`config.mk`:
```
export PLATFORM = ihp-sg13g2
export DESIGN_NAME = instruction_fetch_decode_flat
export DESIGN_NICKNAME = d
export VERILOG_FILES = /design/src/rtl/instruction_fetch_decode_if.sv /design/src/rtl/instruction_fetch_decode.sv /design/src/flat_wrapper.sv
export SDC_FILE = /design/constraint.sdc
export NUM_CORES = 1
export LEC_CHECK = 0
export ABC_AREA = 1
export BUFFER_PORTS_ARGS = -buffer_cell sg13g2_buf_2
export CAP_MARGIN = 20
export CELL_PAD_IN_SITES_DETAIL_PLACEMENT = 1
export CELL_PAD_IN_SITES_GLOBAL_PLACEMENT = 1
export CORE_AREA = 18 18 447 450
export DETAILED_ROUTE_END_ITERATION = 8
export DIE_AREA = 0 0 465 468
export PLACE_DENSITY = 0.84
export SLEW_MARGIN = 10
export SYNTH_ARGS = -nofsm -noshare
export SYNTH_HDL_FRONTEND = slang
export SYNTH_SLANG_ARGS = --single-unit
```
`constraint.sdc`:
```
create_clock -name clk -period 1.8 [get_ports clk]
set_input_delay 0.09 -clock clk [delete_from_list [all_inputs] [get_ports clk]]
set_output_delay 0.09 -clock clk [all_outputs]
set_load 0.05 [all_outputs]
```
`src/rtl/instruction_fetch_decode_if.sv`:
```
// ============================================================================
// Module   : instruction_fetch_decode_if
// Brief    : Control, load and decoded-operation bundle for instruction_fetch_decode.
// Revision : 1.0 - initial release
// ============================================================================
`default_nettype none

interface instruction_fetch_decode_if #(
    parameter int WORDSIZE = 64
);
    logic                start;
    logic                instr_load_en;
    logic [4:0]          instr_load_addr;
    logic [31:0]         instr_load_data;
    logic                proc_done;
    logic [4:0]          rs1;
    logic [4:0]          rs2;
    logic [4:0]          rd_addr;
    logic [WORDSIZE-1:0] rd_in;
    logic [6:0]          op_code;
    logic                issue_valid;
    logic [4:0]          pc;
    logic                halted;
    logic                illegal_op;

    modport master (
        output start, instr_load_en, instr_load_addr, instr_load_data, proc_done,
        input  rs1, rs2, rd_addr, rd_in, op_code, issue_valid, pc, halted, illegal_op
    );

    modport slave (
        input  start, instr_load_en, instr_load_addr, instr_load_data, proc_done,
        output rs1, rs2, rd_addr, rd_in, op_code, issue_valid, pc, halted, illegal_op
    );
endinterface

`default_nettype wire

```
`src/rtl/instruction_fetch_decode.sv`:
```
// ============================================================================
// Module   : instruction_fetch_decode
// Brief    : Sequential fetch/decode/issue engine over a loadable 32-bit imem.
// Revision : 1.0 - initial release
// ============================================================================
`default_nettype none

module instruction_fetch_decode #(
    parameter int WORDSIZE   = 64,
    parameter int IMEM_DEPTH = 32
) (
    input  wire logic clk,
    input  wire logic rst,
    instruction_fetch_decode_if.slave bus
);

    localparam logic [2:0] c_IDLE   = 3'd0;
    localparam logic [2:0] c_FETCH  = 3'd1;
    localparam logic [2:0] c_DECODE = 3'd2;
    localparam logic [2:0] c_ISSUE  = 3'd3;
    localparam logic [2:0] c_WAIT   = 3'd4;
    localparam logic [2:0] c_HALT   = 3'd5;

    localparam logic [4:0] c_LAST_PC = 5'(IMEM_DEPTH - 1);

    logic [31:0]         r_imem [0:IMEM_DEPTH-1];
    logic [2:0]          r_state;
    logic [31:0]         r_ir;
    logic [4:0]          r_pc;
    logic [4:0]          r_rs1;
    logic [4:0]          r_rs2;
    logic [4:0]          r_rd_addr;
    logic [WORDSIZE-1:0] r_rd_in;
    logic [6:0]          r_op_code;
    logic                r_issue_valid;
    logic                r_halted;
    logic                r_illegal_op;

    logic [6:0]          w_op;
    logic                w_load_ok;
    logic                w_unused_funct3;

    assign w_op            = r_ir[6:0];
    assign w_unused_funct3 = ^r_ir[14:12];
    assign w_load_ok       = (r_state == c_IDLE) || (r_state == c_HALT);

    // Memory contents survive reset so a program loaded once can be rerun.
    always_ff @(posedge clk) begin
        if (bus.instr_load_en && w_load_ok) begin
            r_imem[bus.instr_load_addr] <= bus.instr_load_data;
        end
    end

    always_ff @(posedge clk) begin
        if (rst) begin
            r_state       <= c_IDLE;
            r_ir          <= '0;
            r_pc          <= '0;
            r_rs1         <= '0;
            r_rs2         <= '0;
            r_rd_addr     <= '0;
            r_rd_in       <= '0;
            r_op_code     <= '0;
            r_issue_valid <= 1'b0;
            r_halted      <= 1'b0;
            r_illegal_op  <= 1'b0;
        end else begin
            r_issue_valid <= 1'b0;
            case (r_state)
                c_IDLE: begin
                    if (bus.start) begin
                        r_state <= c_FETCH;
                    end
                end
                c_FETCH: begin
                    r_ir    <= r_imem[r_pc];
                    r_state <= c_DECODE;
                end
                c_DECODE: begin
                    if (w_op == 7'd0) begin
                        r_halted <= 1'b1;
                        r_state  <= c_HALT;
                    end else if (w_op > 7'd3) begin
                        r_illegal_op <= 1'b1;
                        r_halted     <= 1'b1;
                        r_state      <= c_HALT;
                    end else begin
                        r_rs1     <= r_ir[19:15];
                        r_rs2     <= r_ir[24:20];
                        r_rd_addr <= r_ir[11:7];
                        r_rd_in   <= {{(WORDSIZE-12){r_ir[31]}}, r_ir[31:20]};
                        r_op_code <= w_op;
                        r_state   <= c_ISSUE;
                    end
                end
                c_ISSUE: begin
                    // Pulse lands in the first WAIT cycle, three edges after start.
                    r_issue_valid <= 1'b1;
                    r_state       <= c_WAIT;
                end
                c_WAIT: begin
                    if (bus.proc_done) begin
                        r_op_code <= '0;
                        if (r_pc == c_LAST_PC) begin
                            r_halted <= 1'b1;
                            r_state  <= c_HALT;
                        end else begin
                            r_pc    <= r_pc + 5'd1;
                            r_state <= c_FETCH;
                        end
                    end
                end
                c_HALT: begin
                    r_state <= c_HALT;
                end
                default: begin
                    r_state <= c_IDLE;
                end
            endcase
        end
    end

    assign bus.rs1         = r_rs1;
    assign bus.rs2         = r_rs2;
    assign bus.rd_addr     = r_rd_addr;
    assign bus.rd_in       = r_rd_in;
    assign bus.op_code     = r_op_code;
    assign bus.issue_valid = r_issue_valid;
    assign bus.pc          = r_pc;
    assign bus.halted      = r_halted;
    assign bus.illegal_op  = r_illegal_op;

endmodule

`default_nettype wire

```
`src/flat_wrapper.sv`:
```
// flat-port wrapper written by rule: the top's interface ports become plain ports
module instruction_fetch_decode_flat 
#(
    parameter int WORDSIZE   = 64,
    parameter int IMEM_DEPTH = 32
)
  (clk, rst, bus_start, bus_instr_load_en, bus_instr_load_addr, bus_instr_load_data, bus_proc_done, bus_rs1, bus_rs2, bus_rd_addr, bus_rd_in, bus_op_code, bus_issue_valid, bus_pc, bus_halted, bus_illegal_op);
  instruction_fetch_decode_if #(.WORDSIZE(WORDSIZE)) bus_i ();
  input  wire logic clk;
  input  wire logic rst;
  input wire logic [$bits(bus_i.start)-1:0] bus_start;
  input wire logic [$bits(bus_i.instr_load_en)-1:0] bus_instr_load_en;
  input wire logic [$bits(bus_i.instr_load_addr)-1:0] bus_instr_load_addr;
  input wire logic [$bits(bus_i.instr_load_data)-1:0] bus_instr_load_data;
  input wire logic [$bits(bus_i.proc_done)-1:0] bus_proc_done;
  output wire logic [$bits(bus_i.rs1)-1:0] bus_rs1;
  output wire logic [$bits(bus_i.rs2)-1:0] bus_rs2;
  output wire logic [$bits(bus_i.rd_addr)-1:0] bus_rd_addr;
  output wire logic [$bits(bus_i.rd_in)-1:0] bus_rd_in;
  output wire logic [$bits(bus_i.op_code)-1:0] bus_op_code;
  output wire logic [$bits(bus_i.issue_valid)-1:0] bus_issue_valid;
  output wire logic [$bits(bus_i.pc)-1:0] bus_pc;
  output wire logic [$bits(bus_i.halted)-1:0] bus_halted;
  output wire logic [$bits(bus_i.illegal_op)-1:0] bus_illegal_op;
  assign bus_i.start = bus_start;
  assign bus_i.instr_load_en = bus_instr_load_en;
  assign bus_i.instr_load_addr = bus_instr_load_addr;
  assign bus_i.instr_load_data = bus_instr_load_data;
  assign bus_i.proc_done = bus_proc_done;
  assign bus_rs1 = bus_i.rs1;
  assign bus_rs2 = bus_i.rs2;
  assign bus_rd_addr = bus_i.rd_addr;
  assign bus_rd_in = bus_i.rd_in;
  assign bus_op_code = bus_i.op_code;
  assign bus_issue_valid = bus_i.issue_valid;
  assign bus_pc = bus_i.pc;
  assign bus_halted = bus_i.halted;
  assign bus_illegal_op = bus_i.illegal_op;
  instruction_fetch_decode #(.WORDSIZE(WORDSIZE), .IMEM_DEPTH(IMEM_DEPTH)) u_core (.clk(clk), .rst(rst), .bus(bus_i));
endmodule
```
# [After elaboration in Yosys (flattened, before gate mapping)]
# Memory sizes are Yosys's and may differ from the RTL's. A register that Yosys moved wholly into a read port is not among the register bits.
# Index checks and enable logic that the tools add are counted.
[op_classes] n_addsub=1 n_lt_le_gt_ge=1 n_eq_ne=12 muxes=18 bitwise_logic=3 n_reduce_logical=11
[ops] operator="$mux W7" n=3
[ops] operator="$pmux W3 S6" n=1
[ops] operator="$mux W3" n=5
[ops] operator="$pmux W7 S2" n=1
[ops] operator="$reduce_and A3 Y1" n=3
[ops] operator="$ne A2 B2 Y1 const B" n=4
[ops] operator="$reduce_and A4 Y1" n=2
[ops] operator="$gt A7 B2 Y1 const B" n=1
[ops] operator="$logic_not A7 Y1" n=1
[ops] operator="$mux W1" n=7
[ops] operator="$eq A3 B2 Y1 const B" n=2
[ops] operator="$eq A3 B3 Y1 const B" n=2
[ops] operator="$add A5 B1 Y5 const B" n=1
[ops] operator="$eq A5 B5 Y1 const B" n=1
[ops] operator="$eq A3 B1 Y1 const B" n=1
[ops] operator="$logic_not A3 Y1" n=1
[ops] operator="$ne A3 B1 Y1 const B" n=1
[ops] operator="$not A1 Y1" n=3
[ops] operator="$ne A2 B1 Y1 const B" n=1
[ops] operator="$pmux W1 S2" n=1
[ops] operator="$reduce_and A2 Y1" n=1
[ops] operator="$reduce_bool A2 Y1" n=1
[ops] operator="$logic_and A1 B1 Y1" n=1
[ops] operator="$logic_or A1 B1 Y1" n=1
[totals] register_bits=45 mem_bits_rw=1024 in_bits=42 word_cells=57 memories=1
[mem_list] memory="u_core.r_imem" depth=32 width=32 rd=1 rd_ports_with_merged_regs=1 wr=1 line="instruction_fetch_decode.sv:26" source="logic [31:0] r_imem [0:IMEM_DEPTH-1];"

# [Depth between registers and ports, before layout]
# Gate-level depths: netlist (run 1).
[depth] ltp_word=5 depth_mapped=15 depth_no_buf=12

# [Worst setup path before layout (run 1)]
# OpenSTA, ideal clock, no wires.
[synth_timing] path_type="reg-to-reg" start="reg u_core.r_pc[0], in the netlist u_core.bus.pc[0]" end="reg u_core.r_ir[0], read port of u_core.r_imem" setup_ps=126 t_arrival_ps=1290 required_ps=1674 setup_slack_ps=384 path_stages_with_launch=13 n_path_buf=5 synth_period_minus_slack_ps=1416 cell_sequence="dfrbpq_1 > buf_4 > buf_4 > buf_8 > buf_2 > buf_4 > a21oi_1 > o21ai_1 > nand2_1 > a21oi_1 > nand3_1 > nand2_1 > a21oi_1"
[synth_lines] item="start: declaration" line="instruction_fetch_decode.sv:29" source="logic [4:0] r_pc;"
[synth_lines] item="start signal: assignment" line="instruction_fetch_decode.sv:108" source="r_pc <= r_pc + 5'd1;"
[synth_lines] item="end: declaration" line="instruction_fetch_decode.sv:28" source="logic [31:0] r_ir;"

# [Worst setup path after layout (run 1)]
[layout_timing] start="reg u_core.r_state[2]" end="mem u_core.r_imem[5][9]"
[layout_between] elab_chain_cells=5 elab_cells_between_ends=6 classes_between="eq/ne (1); mux (2); reduce/logical (3)"
[layout_rtl] item="start: declaration" line="instruction_fetch_decode.sv:27" source="logic [2:0] r_state;"
[layout_rtl] item="start signal: assignment" line="instruction_fetch_decode.sv:56" source="r_state <= c_IDLE;"
[layout_rtl] item="start signal: assignment" line="instruction_fetch_decode.sv:72" source="r_state <= c_FETCH;"
[layout_rtl] item="start signal: assignment" line="instruction_fetch_decode.sv:77" source="r_state <= c_DECODE;"
[layout_rtl] item="$eq A3 B3 Y1 or $logic_not A3 Y1 (tied branches)" line="instruction_fetch_decode.sv:45" source="assign w_load_ok = (r_state == c_IDLE) || (r_state == c_HALT);"
[layout_rtl] item="$logic_or A1 B1 Y1 (*)" line="instruction_fetch_decode.sv:45"
[layout_rtl] item="$logic_and A1 B1 Y1 (*)" line="instruction_fetch_decode.sv:49" source="if (bus.instr_load_en && w_load_ok) begin"
[layout_rtl] item="$mux W1 (*)" line="instruction_fetch_decode.sv:49"
[layout_rtl] item="$mux W1 (implied by the code) (*)" line="instruction_fetch_decode.sv:50" source="r_imem[bus.instr_load_addr] <= bus.instr_load_data;"
[layout_rtl] item="end: declaration" line="instruction_fetch_decode.sv:26"
# Every way passes the cells marked *; elsewhere a longest branch is shown, timed or not.

==> results of run 1 <==
-- report_power, final --
group / internal (mW) / switching [mW]
Combinational: 3.25 / 4.59
Clock: 14.4 / 7.30
Sequential: 37.8 / 2.06
Total: 55.4 / 13.9
-- registers in the layout (all words and copies together), names as in the netlist --
register	cells
u_core.r_state	3
u_core.bus.pc	5
u_core.bus.rd_in	12
u_core.r_imem	928
u_core.bus.illegal_op	1
u_core.bus.op_code	7
u_core.r_ir	29
u_core.bus.issue_valid	1
u_core.bus.halted	1
u_core.bus.rd_addr	5
u_core.bus.rs1	5
-- how the worst max path moves through the flow --
stage | startpoint | to | slack (ns) | depth (start not counted)
floorplan | u_core.bus.pc[0]$_SDFFE_PP0P_ | u_core.r_ir[0]$_SDFFE_PP0P_ | 0.38 | 12
detailed placement | u_core.bus.pc[0]$_SDFFE_PP0P_ | u_core.r_ir[1]$_SDFFE_PP0P_ | -0.08 | 10
finish | u_core.r_state[2]$_SDFFE_PP0P_ | u_core.r_imem[5][9]$_DFFE_PP_ | 0.05 | 9
global placement | u_core.bus.pc[0]$_SDFFE_PP0P_ | u_core.r_ir[0]$_SDFFE_PP0P_ | -0.06 | 10
CTS | u_core.bus.pc[1]$_SDFFE_PP0P_ | u_core.r_ir[29]$_SDFFE_PP0P_ | 0.002 | 14
global route | u_core.r_state[2]$_SDFFE_PP0P_ | u_core.r_imem[6][19]$_DFFE_PP_ | -0.05 | 9
-- worst register-to-register path, stage delays in order, from the launching register on --
cell	delay, ns
dfrbpq_1	0.22
nor2b_2	0.14
nand2_2	0.07
a21oi_2	0.17
nand2_2	0.15
nor3_2	0.21
nand2_1	0.14
buf_4	0.18
buf_1	0.19
o21ai_1	0.13
-- through the flow --
stage | utilization | power, mW | cells | hold WS (ns)
final | 0.5769 | 69.37 | 7213 | 0.04335
after global routing | 0.5769 | 71.40 | 7213 | 0.001501
after CTS | 0.5749 | 69.09 | 7207 | 0.02214
after detailed placement | 0.5282 | 47.41 | 6997 | 0.2787
after global placement | 0.5282 | 46.72 | 6997 | 0.2722
after floorplan | - | 44.92 | 6600 | 0.1982
-- placed cells by master, fill, tap and decap left out, drive strengths merged, types with 5 or more instances in the layout --
| master | count |
|---|---|
| nand2 | 1502 |
| inv | 212 |
| nand2b | 253 |
| dfrbpq | 997 |
| a22oi | 15 |
| nand3 | 400 |
| nor2b | 113 |
| nor2 | 174 |
| and3 | 5 |
| tiehi | 997 |
| buf | 1156 |
| nor3 | 29 |
| dlygate4sd3 | 31 |
| a21oi | 319 |
| o21ai | 1006 |
-- metal layers --
layer   vias up  global-route usage
Metal2    20720              0.3434
Metal1    21220                   -
Metal3     1458              0.2088
Metal5        -                   0
Metal4       10            0.006651
-- timing repair --
item                                   4_1_cts  5_1_grt
pin swaps                                    0        6
hold buffers                                31        0
gates resized for setup                     15      118
setup endpoints to repair                   44      405
setup buffers                                1        5
endpoints found under the hold margin      167        0
-- cell families (layout without fill, tap and decap cells) --
family / after synthesis / count (layout)
AND/OR/NAND/NOR: 2478 / 2478
AO/OA/AOI/OAI: 1340 / 1340
XOR/XNOR: 1 / 1
flip-flops: 997 / 997
other: 1 / 998
buffers and inverters: 787 / 1399
-- final cells by class --
class | instances | share of cell area
tie | 997 | 0.06791
antenna | 1 | 0.00005108
sequential | 997 | 0.4584
multi-input combinational | 3819 | 0.2985
clock buffer | 178 | 0.07557
inverter | 212 | 0.01199
timing repair buffer | 1009 | 0.08754
==> flow_metrics.tcl, run 1 <==
set metrics [dict create \
    cts_tree "built" \
    die_x_um 465 \
    cp-end-kind "register" \
    synth_area_um2 91360 \
    placed_area_um2 97560 \
    ys_warn_count 1 \
    yosysUniqueCellTypes 29 \
    critPathMaxFanout 7 \
    synth_flop_cell "dfrbpq_1" \
    crit_buf_inv 2 \
    required_ns 2.07 \
    fp.dieArea_um2 217600 \
    viasPerCell 6.017 \
    synthTopCellsByCount "1498 x nand2_1, 1006 x o21ai_1, 997 x dfrbpq_1" \
    grt_pass1_wl_um 347200 \
    drv_cap 0 \
    r2r-end "u_core.r_imem[5][9]$_DFFE_PP_" \
    yosys.area.top_type_share 0.5346 \
    cts-root-buf "buf_16" \
    synth-xor-area-share 0.0001589 \
    min_path_cells 3 \
    antenna_left 0 \
    dp_hpwl_um 172600 \
    clock_latency_ns 0.42 \
    grt_max_degree 17 \
    nFillCells 12450 \
    wl_metal4_um 12170 \
    rows 114 \
    slowest_delay_ns 0.22 \
    ys_ff_latch 997 \
    rr_startpoint "u_core.r_state[2]$_SDFFE_PP0P_" \
    nets 7252 \
    place_ws_ns -0.08143 \
    finalHoldViolations 0 \
    cp_top_family "simple AND/OR/NAND/NOR gates" \
    initial_core_util 0.4946 \
    wl_metal2_um 124400 \
    drive_gt1_frac 0.09484 \
    grt_use_total 0.1365 \
    clock_sinks 997 \
    synth_simple_gate_area_frac 0.2139 \
    synth_compound_area_frac 0.1334 \
    cts_max_level 5 \
    syn-instance-count 5604 \
    crit_chain "nor2b_2 -> nand2_2 -> a21oi_2 -> nand2_2 -> nor3_2 -> nand2_1 -> buf_4 -> buf_1 -> o21ai_1" \
    synthTopCellsByArea "dfrbpq_1 53%, nand2_1 12%, o21ai_1 10%, nand3_1 4.0%, buf_16 3.9%" \
    slew_violations 0 \
    avgSynthCellArea_um2 16.30 \
    die_h_um 468 \
    hp-class "in -> reg" \
    portBuffers 132 \
    cp-start-kind "register" \
    setup_slack_ns 0.04882 \
    drv_fanout 1 \
    gp_congestion 0.4656 \
    synth_area_leader_cell "dfrbpq_1" \
    drtIter0Drc 2708 \
    cellLeakagePower_nw 4741 \
    critPathKind "reg -> reg" \
    yosysMostFrequentCell "nand2_1" \
    n_tap_cell 0 \
    rrSetupSlack_ns 0.05 \
    fmax_ghz 0.5710 \
    cts.clk_slew.worst_paths_ns 0.02 \
    drtPass1Iterations 5 \
    antenna_found_initial 3 \
    period_minus_slack_ns 1.751 \
    synth_mux_area_frac 0 \
    overflow 0 \
    multi_input_area_um2 31810 \
    wire_per_inst_um 32.71 \
    io_pins 136 \
    route.metal3.wl_um 99270 \
    violations "max-fanout violations" \
    critPathSlowestCell "dfrbpq_1" \
    worstMarginPinSlew_ns 0.4995 \
    final_area_um2 106600 \
    timing.slew.headroom 0.8008 \
    clock_skew_ns 0.01502 \
    worstPathArrival_ns 2.02 \
    area_growth_pct 16.63 \
    reg2reg_depth 9 \
    crit_top_cell "nand2_2" \
    ctsLongestPathBuffers 4 \
    synth_comb_area_leader "simple AND/OR/NAND/NOR gates" \
    finalSetupTns_ns 0 \
    grt_pass1_vias 43760 \
    design.core.area_um2 184700 \
    outcome "finished with violations" \
    post-route-period-util 0.9729 \
    remaining_drc_errors 0 \
    min-delay-start "bus_instr_load_data[31]" \
    num_vias 43400 \
    cts_made_buffers 174 \
    hold-path-endpoint "u_core.r_imem[24][31]$_DFFE_PP_" \
    powerDensity_nw_per_um2 651.0 \
    seq_area_frac_synth 0.5346 \
    regArea_um2 48850 \
    setup_viol 0 \
    top_layer "Metal5" \
    wirelength_um 235900 \
    ir_worst_vdd_mv 16.91 \
]
No activity file was read; power rests on OpenSTA's default activity.
==> run 2, diff against run 1 <==
- ABC_AREA: 1 -> default
- CORE_AREA: 18 18 447 450 -> 18 18 416 419
- DIE_AREA: 0 0 465 468 -> 0 0 434 437
==> run 2 against run 1 <==
Net effect: the run ends with max-fanout violations, negative setup slack unresolved; clock skew shrank 0.0047 ns; core utilization grew 11 points; count of clock-buffer cells in the layout unchanged; worst setup slack worse by 0.27 ns; hold slack better by 0.23 ns; cell count down 34%; global-route usage is 0.92 points higher; critical path depth decreased by 1; synthesized area decreased by 7.0%; final area rose by 1.7%; sequential cell count unchanged; non-clock buffer count decreased by 151; largest cell class unchanged.
==> flow_metrics.tcl, run 2 <==
set metrics [dict create \
    required_ns 2.06 \
    syn-instance-count 3158 \
    clock_latency_ns 0.41 \
    top_register "u_core.r_imem" \
    viasPerCell 7.065 \
    finalHoldViolations 0 \
    reg2reg_depth 8 \
    powerDensity_nw_per_um2 601.6 \
    finalSetupTns_ns -19.91 \
    grt_max_degree 17 \
    violations "max-fanout violations, negative setup slack" \
    wirelength_um 246800 \
    crit_chain "buf_2 -> buf_2 -> o21ai_1 -> nand2b_1 -> a221oi_1 -> buf_1 -> nor3_1 -> nor3_1" \
    rsz0062_at_grt "yes" \
    antenna_left 0 \
    cp_top_family "buffers and inverters" \
    min-delay-start "u_core.bus.op_code[4]$_SDFFE_PP0P_" \
    slowest_delay_ns 0.35 \
    setup_viol 430 \
    clock_skew_ns 0.01032 \
    rows 105 \
    holdWs_ns 0.2692 \
    r2r-end "u_core.r_ir[10]$_SDFFE_PP0P_" \
    critPathKind "reg -> reg" \
    dp_hpwl_um 140000 \
    slew_violations 0 \
    grt_pass1_vias 32990 \
    ys_ff_latch 997 \
    wire_per_inst_um 51.57 \
    yosys.area.top_type_share 0.5749 \
    hp-class "reg -> reg" \
    critPathMaxFanout 8 \
    die_x_um 434 \
    crit_buf_inv 3 \
    outcome "finished with violations" \
    critPathLaunch "u_core.bus.pc[2]$_SDFFE_PP0P_" \
    drv_fanout 1 \
    min_path_cells 1 \
    setup_slack_ns -0.2223 \
    ys_warn_count 1 \
    n_tap_cell 0 \
    grt_use_total 0.1457 \
    cts_max_level 5 \
    wl_metal2_um 126500 \
    synth_area_leader_cell "dfrbpq_1" \
    rrSetupSlack_ns -0.22 \
    drive_gt1_frac 0.1555 \
    io_pins 136 \
    num_vias 33810 \
    cts_made_buffers 174 \
    fp.dieArea_um2 189700 \
    worstPathArrival_ns 2.28 \
    cellLeakagePower_nw 3544 \
    initial_core_util 0.5386 \
    clock_sinks 997 \
    seq_area_frac_synth 0.5749 \
    synthTopCellsByCount "997 x dfrbpq_1, 960 x mux2_1, 218 x mux4_1" \
    design.core.area_um2 157700 \
    cts_tree "built" \
    hold-path-endpoint "u_core.bus.op_code[4]$_SDFFE_PP0P_" \
    cp-end-kind "register" \
    largest_reg_flops 928 \
    portBuffers 132 \
    post-route-period-util 1.123 \
    critPathSlowestCell "dfrbpq_1" \
    yosysMostFrequentCell "dfrbpq_1" \
    drtIter0Drc 3285 \
    route.metal3.wl_um 98480 \
    gp_congestion 0.5111 \
    period_minus_slack_ns 2.022 \
    cp-start-kind "register" \
    synth_area_um2 84960 \
    drtPass1Iterations 5 \
    ctsLongestPathBuffers 4 \
    yosysUniqueCellTypes 41 \
    die_h_um 437 \
    nFillCells 8035 \
    nets 4825 \
    rr_startpoint "u_core.bus.pc[2]$_SDFFE_PP0P_" \
    worstMarginPinSlew_ns 0.4807 \
    area_growth_pct 27.55 \
    overflow 0 \
    timing.slew.headroom 0.8083 \
    cts.clk_slew.worst_paths_ns 0.03 \
    synth_flop_cell "dfrbpq_1" \
    fmax_ghz 0.4945 \
    ir_worst_vdd_mv 25.99 \
    grt_pass1_wl_um 307000 \
    wl_metal4_um 21780 \
    synthTopCellsByArea "dfrbpq_1 57%, mux2_1 21%, mux4_1 9.8%, buf_8 2.1%, buf_1 1.8%" \
    remaining_drc_errors 0 \
    mostFrequentLayoutCell "tiehi" \
    antenna_found_initial 1 \
    avgSynthCellArea_um2 26.90 \
    drv_cap 0 \
    final_cell_mix "997 x tiehi, 994 x dfrbpq_1, 958 x mux2_1" \
    cts-root-buf "buf_16" \
]
[run 2: cell types whose count changed after synthesis, moves of 218 or more]
cell and delta:
mux4_1 +218, mux2_1 +960, nand2_1 -1421, nand3_1 -365
a21oi_1 -264, o21ai_1 -934
[run 2: worst reg2reg max path, delay by kind of cell (launching register included)]
kind,cells,stage delay (ns)
buffers and inverters,3,0.69
AO/OA/AOI/OAI,2,0.44
AND/OR/NAND/NOR,3,0.39
flip-flops,1,0.35
[run 2: final cells by class]
class | count | area [um^2] | share of cell area
antenna | 1 | 5.443 | 0.00005023
clock buffer | 178 | 8052 | 0.07431
inverter | 17 | 119.8 | 0.001105
multi-input combinational | 1738 | 31090 | 0.2869
sequential | 997 | 48850 | 0.4508
tie | 997 | 7236 | 0.06678
timing repair buffer | 858 | 13010 | 0.1201
[run 2: repair_timing]
action,4_1_cts,5_1_grt
resized for setup,203,239
pin swaps,13,20
gates cloned,0,0
setup endpoints to repair,820,748
hold endpoints to repair,164,0
setup buffers,73,116
hold buffers,33,0
[run 2: per-stage QoR]
step	setup WS [ns]	instance area, um^2	std cells	power (mW)	utilization
floorplan	0.2022	92180	4154	40.52	-
global placement	-0.2789	93800	4399	41.63	0.5946
finish	-0.2223	108400	4786	65.19	0.6869
CTS	-0.09506	104900	4681	63.45	0.6653
detailed placement	-0.3351	93800	4399	41.98	0.5946
global route	-0.2382	108400	4786	66.31	0.6869
[run 2: layer usage]
metal / up-vias / GRT usage / share of wire
Metal1: 14710 / - / -
Metal2: 17130 / 0.3674 / 0.51
Metal3: 1950 / 0.2195 / 0.40
Metal4: 23 / 0.01258 / 0.088
Metal5: - / 0 / 0.00037
[run 2: logic make-up after synthesis]
family	after synthesis	share of synthesized area
other cells	1	0.00008543
xor+xnor	5	0.0008543
simple gates	358	0.03761
mux	1178	0.3028
compound gates	197	0.02412
buf+inv	422	0.05961
flops	997	0.5749
[run 2: worst max path at each step]
stage,end,depth (start not counted)
5_1_grt,u_core.r_ir[10]$_SDFFE_PP0P_,8
4_1_cts,u_core.r_imem[14][21]$_DFFE_PP_,12
6_report,u_core.r_ir[10]$_SDFFE_PP0P_,8
3_5_place_dp,u_core.r_imem[29][4]$_DFFE_PP_,8
3_3_place_gp,u_core.r_imem[14][11]$_DFFE_PP_,8
2_1_floorplan,u_core.r_ir[15]$_SDFFE_PP0P_,7
[run 2: report_power, final]
part | internal, mW | total, mW | switching [mW]
Clock | 14.4 | 22.1 | 7.75
Combinational | 3.25 | 5.60 | 2.35
Sequential | 35.5 | 37.5 | 1.94
==> run 3, diff against run 2 <==
- CORE_AREA: 18 18 416 419 -> 18 18 413 416
- CTS_BUF_LIST: default -> sg13g2_buf_8
- DIE_AREA: 0 0 434 437 -> 0 0 431 434
- PLACE_DENSITY: 0.84 -> 0.85
==> run 3 against run 2 <==
Net effect: the flow still finishes with violations (max-fanout violations, negative setup slack); sequential share of layout area is 3.1 points higher; cell count is 1.7% lower; maximum frequency is 9.9% higher; sequential cell count stayed put; final area is 6.5% lower; global-route usage is 1.6 points lower; clock skew is 0.0049 ns higher.
==> flow_metrics.tcl, run 3 (same netlist as run 2, synthesis figures left out) <==
set metrics [dict create \
    wire_per_inst_um 41.73 \
    n_tap_cell 0 \
    antenna_found_initial 1 \
    critPathKind "reg -> reg" \
    stdcell_count 4706 \
    final_area_um2 101300 \
    violations "max-fanout violations, negative setup slack" \
    ir_worst_vdd_mv 10.81 \
    post-route-period-util 1.022 \
    cp-endpoint "u_core.r_ir[5]$_SDFFE_PP0P_" \
    fp.dieArea_um2 187100 \
    outcome "finished with violations" \
    drv_fanout 1 \
    r2r-end "u_core.r_ir[5]$_SDFFE_PP0P_" \
    reg2reg_depth 10 \
    mostFrequentLayoutCell "tiehi" \
    die_x_um 431 \
    timing.slew.headroom 0.8471 \
    cts_tree "built" \
    finalHoldViolations 0 \
    top_register "u_core.r_imem" \
    clock_sinks 997 \
    cts_made_buffers 174 \
    cellLeakagePower_nw 3760 \
    final_cell_mix "997 x tiehi, 993 x dfrbpq_1, 960 x mux2_1" \
    rsz0062_at_grt "yes" \
    period_minus_slack_ns 1.840 \
    cts-root-buf "buf_8" \
    io_pins 136 \
    setup_viol 8 \
    overflow 0 \
    nets 4744 \
    die_h_um 434 \
    antenna_left 0 \
    cp-end-kind "register" \
    cts.clk_slew.worst_paths_ns 0.04 \
    placed_area_um2 93900 \
    critPathLaunch "u_core.bus.pc[2]$_SDFFE_PP0P_" \
    hp-class "in -> reg" \
    critPathSlowestCell "nor2b_1" \
    portBuffers 132 \
    cp-start-kind "register" \
    drive_gt1_frac 0.1426 \
    required_ns 2.12 \
    clock_skew_ns 0.01523 \
    dp.cells 4417 \
    setup_slack_ns -0.03966 \
    worstMarginPinSlew_ns 0.3834 \
    drtIter0Drc 1827 \
    crit_chain "buf_8 -> buf_4 -> buf_8 -> nor2b_1 -> nand3_1 -> nand3_1 -> a221oi_1 -> buf_1 -> nor3_2 -> nor3_1" \
    rr_startpoint "u_core.bus.pc[2]$_SDFFE_PP0P_" \
    ctsLongestPathBuffers 4 \
    grt_use_total 0.1295 \
    remaining_drc_errors 0 \
    area_growth_pct 19.26 \
    nFillCells 8409 \
    critPathMaxFanout 8 \
    rows 105 \
    wirelength_um 196400 \
    drtPass1Iterations 5 \
    cts_max_level 5 \
    viasPerCell 6.342 \
    grt_pass1_wl_um 273300 \
    grt_pass1_vias 31590 \
    drv_cap 0 \
    num_vias 29850 \
    fmax_ghz 0.5436 \
    finalSetupTns_ns -0.06667 \
    largest_reg_flops 928 \
    slowest_delay_ns 0.28 \
    design.core.area_um2 156600 \
    clock_latency_ns 0.46 \
    slew_violations 0 \
    worstPathArrival_ns 2.16 \
    grt_max_degree 17 \
    place_ws_ns -0.1784 \
    gp_congestion 0.4609 \
    powerDensity_nw_per_um2 544.3 \
    rrSetupSlack_ns -0.04 \
    dp_hpwl_um 140200 \
    initial_core_util 0.5425 \
]
[run 3: final cells by class]
cell class	count	area, um^2	share of cell area
antenna	1	5.443	0.00005373
multi-input combinational	1738	31080	0.3067
timing repair buffer	777	9841	0.09714
clock buffer	177	4175	0.04121
clock inverter	2	12.70	0.0001254
inverter	17	117.9	0.001164
sequential	997	48850	0.4822
tie	997	7236	0.07142
[run 3: worst max-delay path: cells and delay by family (launching register included)]
family | cells | cell delay [ns]
AOI/OAI and AO/OA | 1 | 0.09
and+or+nand+nor | 5 | 0.91
buffers and inverters | 4 | 0.50
DFF | 1 | 0.20
[run 3: per-layer routing]
metal / global-route usage / wire (um) / vias up
Metal1: - / - / 14540
Metal2: 0.3158 / 105000 / 14550
Metal3: 0.2082 / 84860 / 745
Metal4: 0.003624 / 6434 / 6
Metal5: 0 / 81 / -
[run 3: how the worst min path moves through the flow]
stage                                            start                                  to  slack (ns)  cells after the start
finish                          bus_instr_load_addr[1]     u_core.r_imem[12][17]$_DFFE_PP_        0.09                      4
global route                    bus_instr_load_addr[1]     u_core.r_imem[12][17]$_DFFE_PP_        0.04                      4
CTS                             bus_instr_load_addr[1]     u_core.r_imem[12][18]$_DFFE_PP_      -0.002                      4
detailed placement  u_core.bus.op_code[5]$_SDFFE_PP0P_  u_core.bus.op_code[5]$_SDFFE_PP0P_        0.27                      1
global placement    u_core.bus.op_code[5]$_SDFFE_PP0P_  u_core.bus.op_code[5]$_SDFFE_PP0P_        0.26                      1
floorplan                 u_core.r_ir[11]$_SDFFE_PP0P_        u_core.r_ir[11]$_SDFFE_PP0P_        0.26                      2
[run 3: power by group]
| part | internal, mW | switching, mW |
|---|---|---|
| clock | 7.26 | 5.87 |
| combinational | 3.17 | 1.84 |
| sequential | 35.5 | 1.54 |
[run 3: what timing repair did]
action                                 4_1_cts  5_1_grt
setup buffers                               29       49
endpoints found under the hold margin      211        0
pin swaps                                   11       12
resized for setup                          108      124
hold buffers                                33        0
setup endpoints to repair                  664      654
[run 3: per-stage QoR]
stage               hold slack (ns)  power, mW  utilization
finish                      0.09160      55.15       0.6470
global route                0.04458      56.50       0.6469
CTS                       -0.002048      54.78       0.6370
detailed placement           0.2677      41.91       0.5996
global placement             0.2628      41.58       0.5996
floorplan                    0.2605      40.52            -
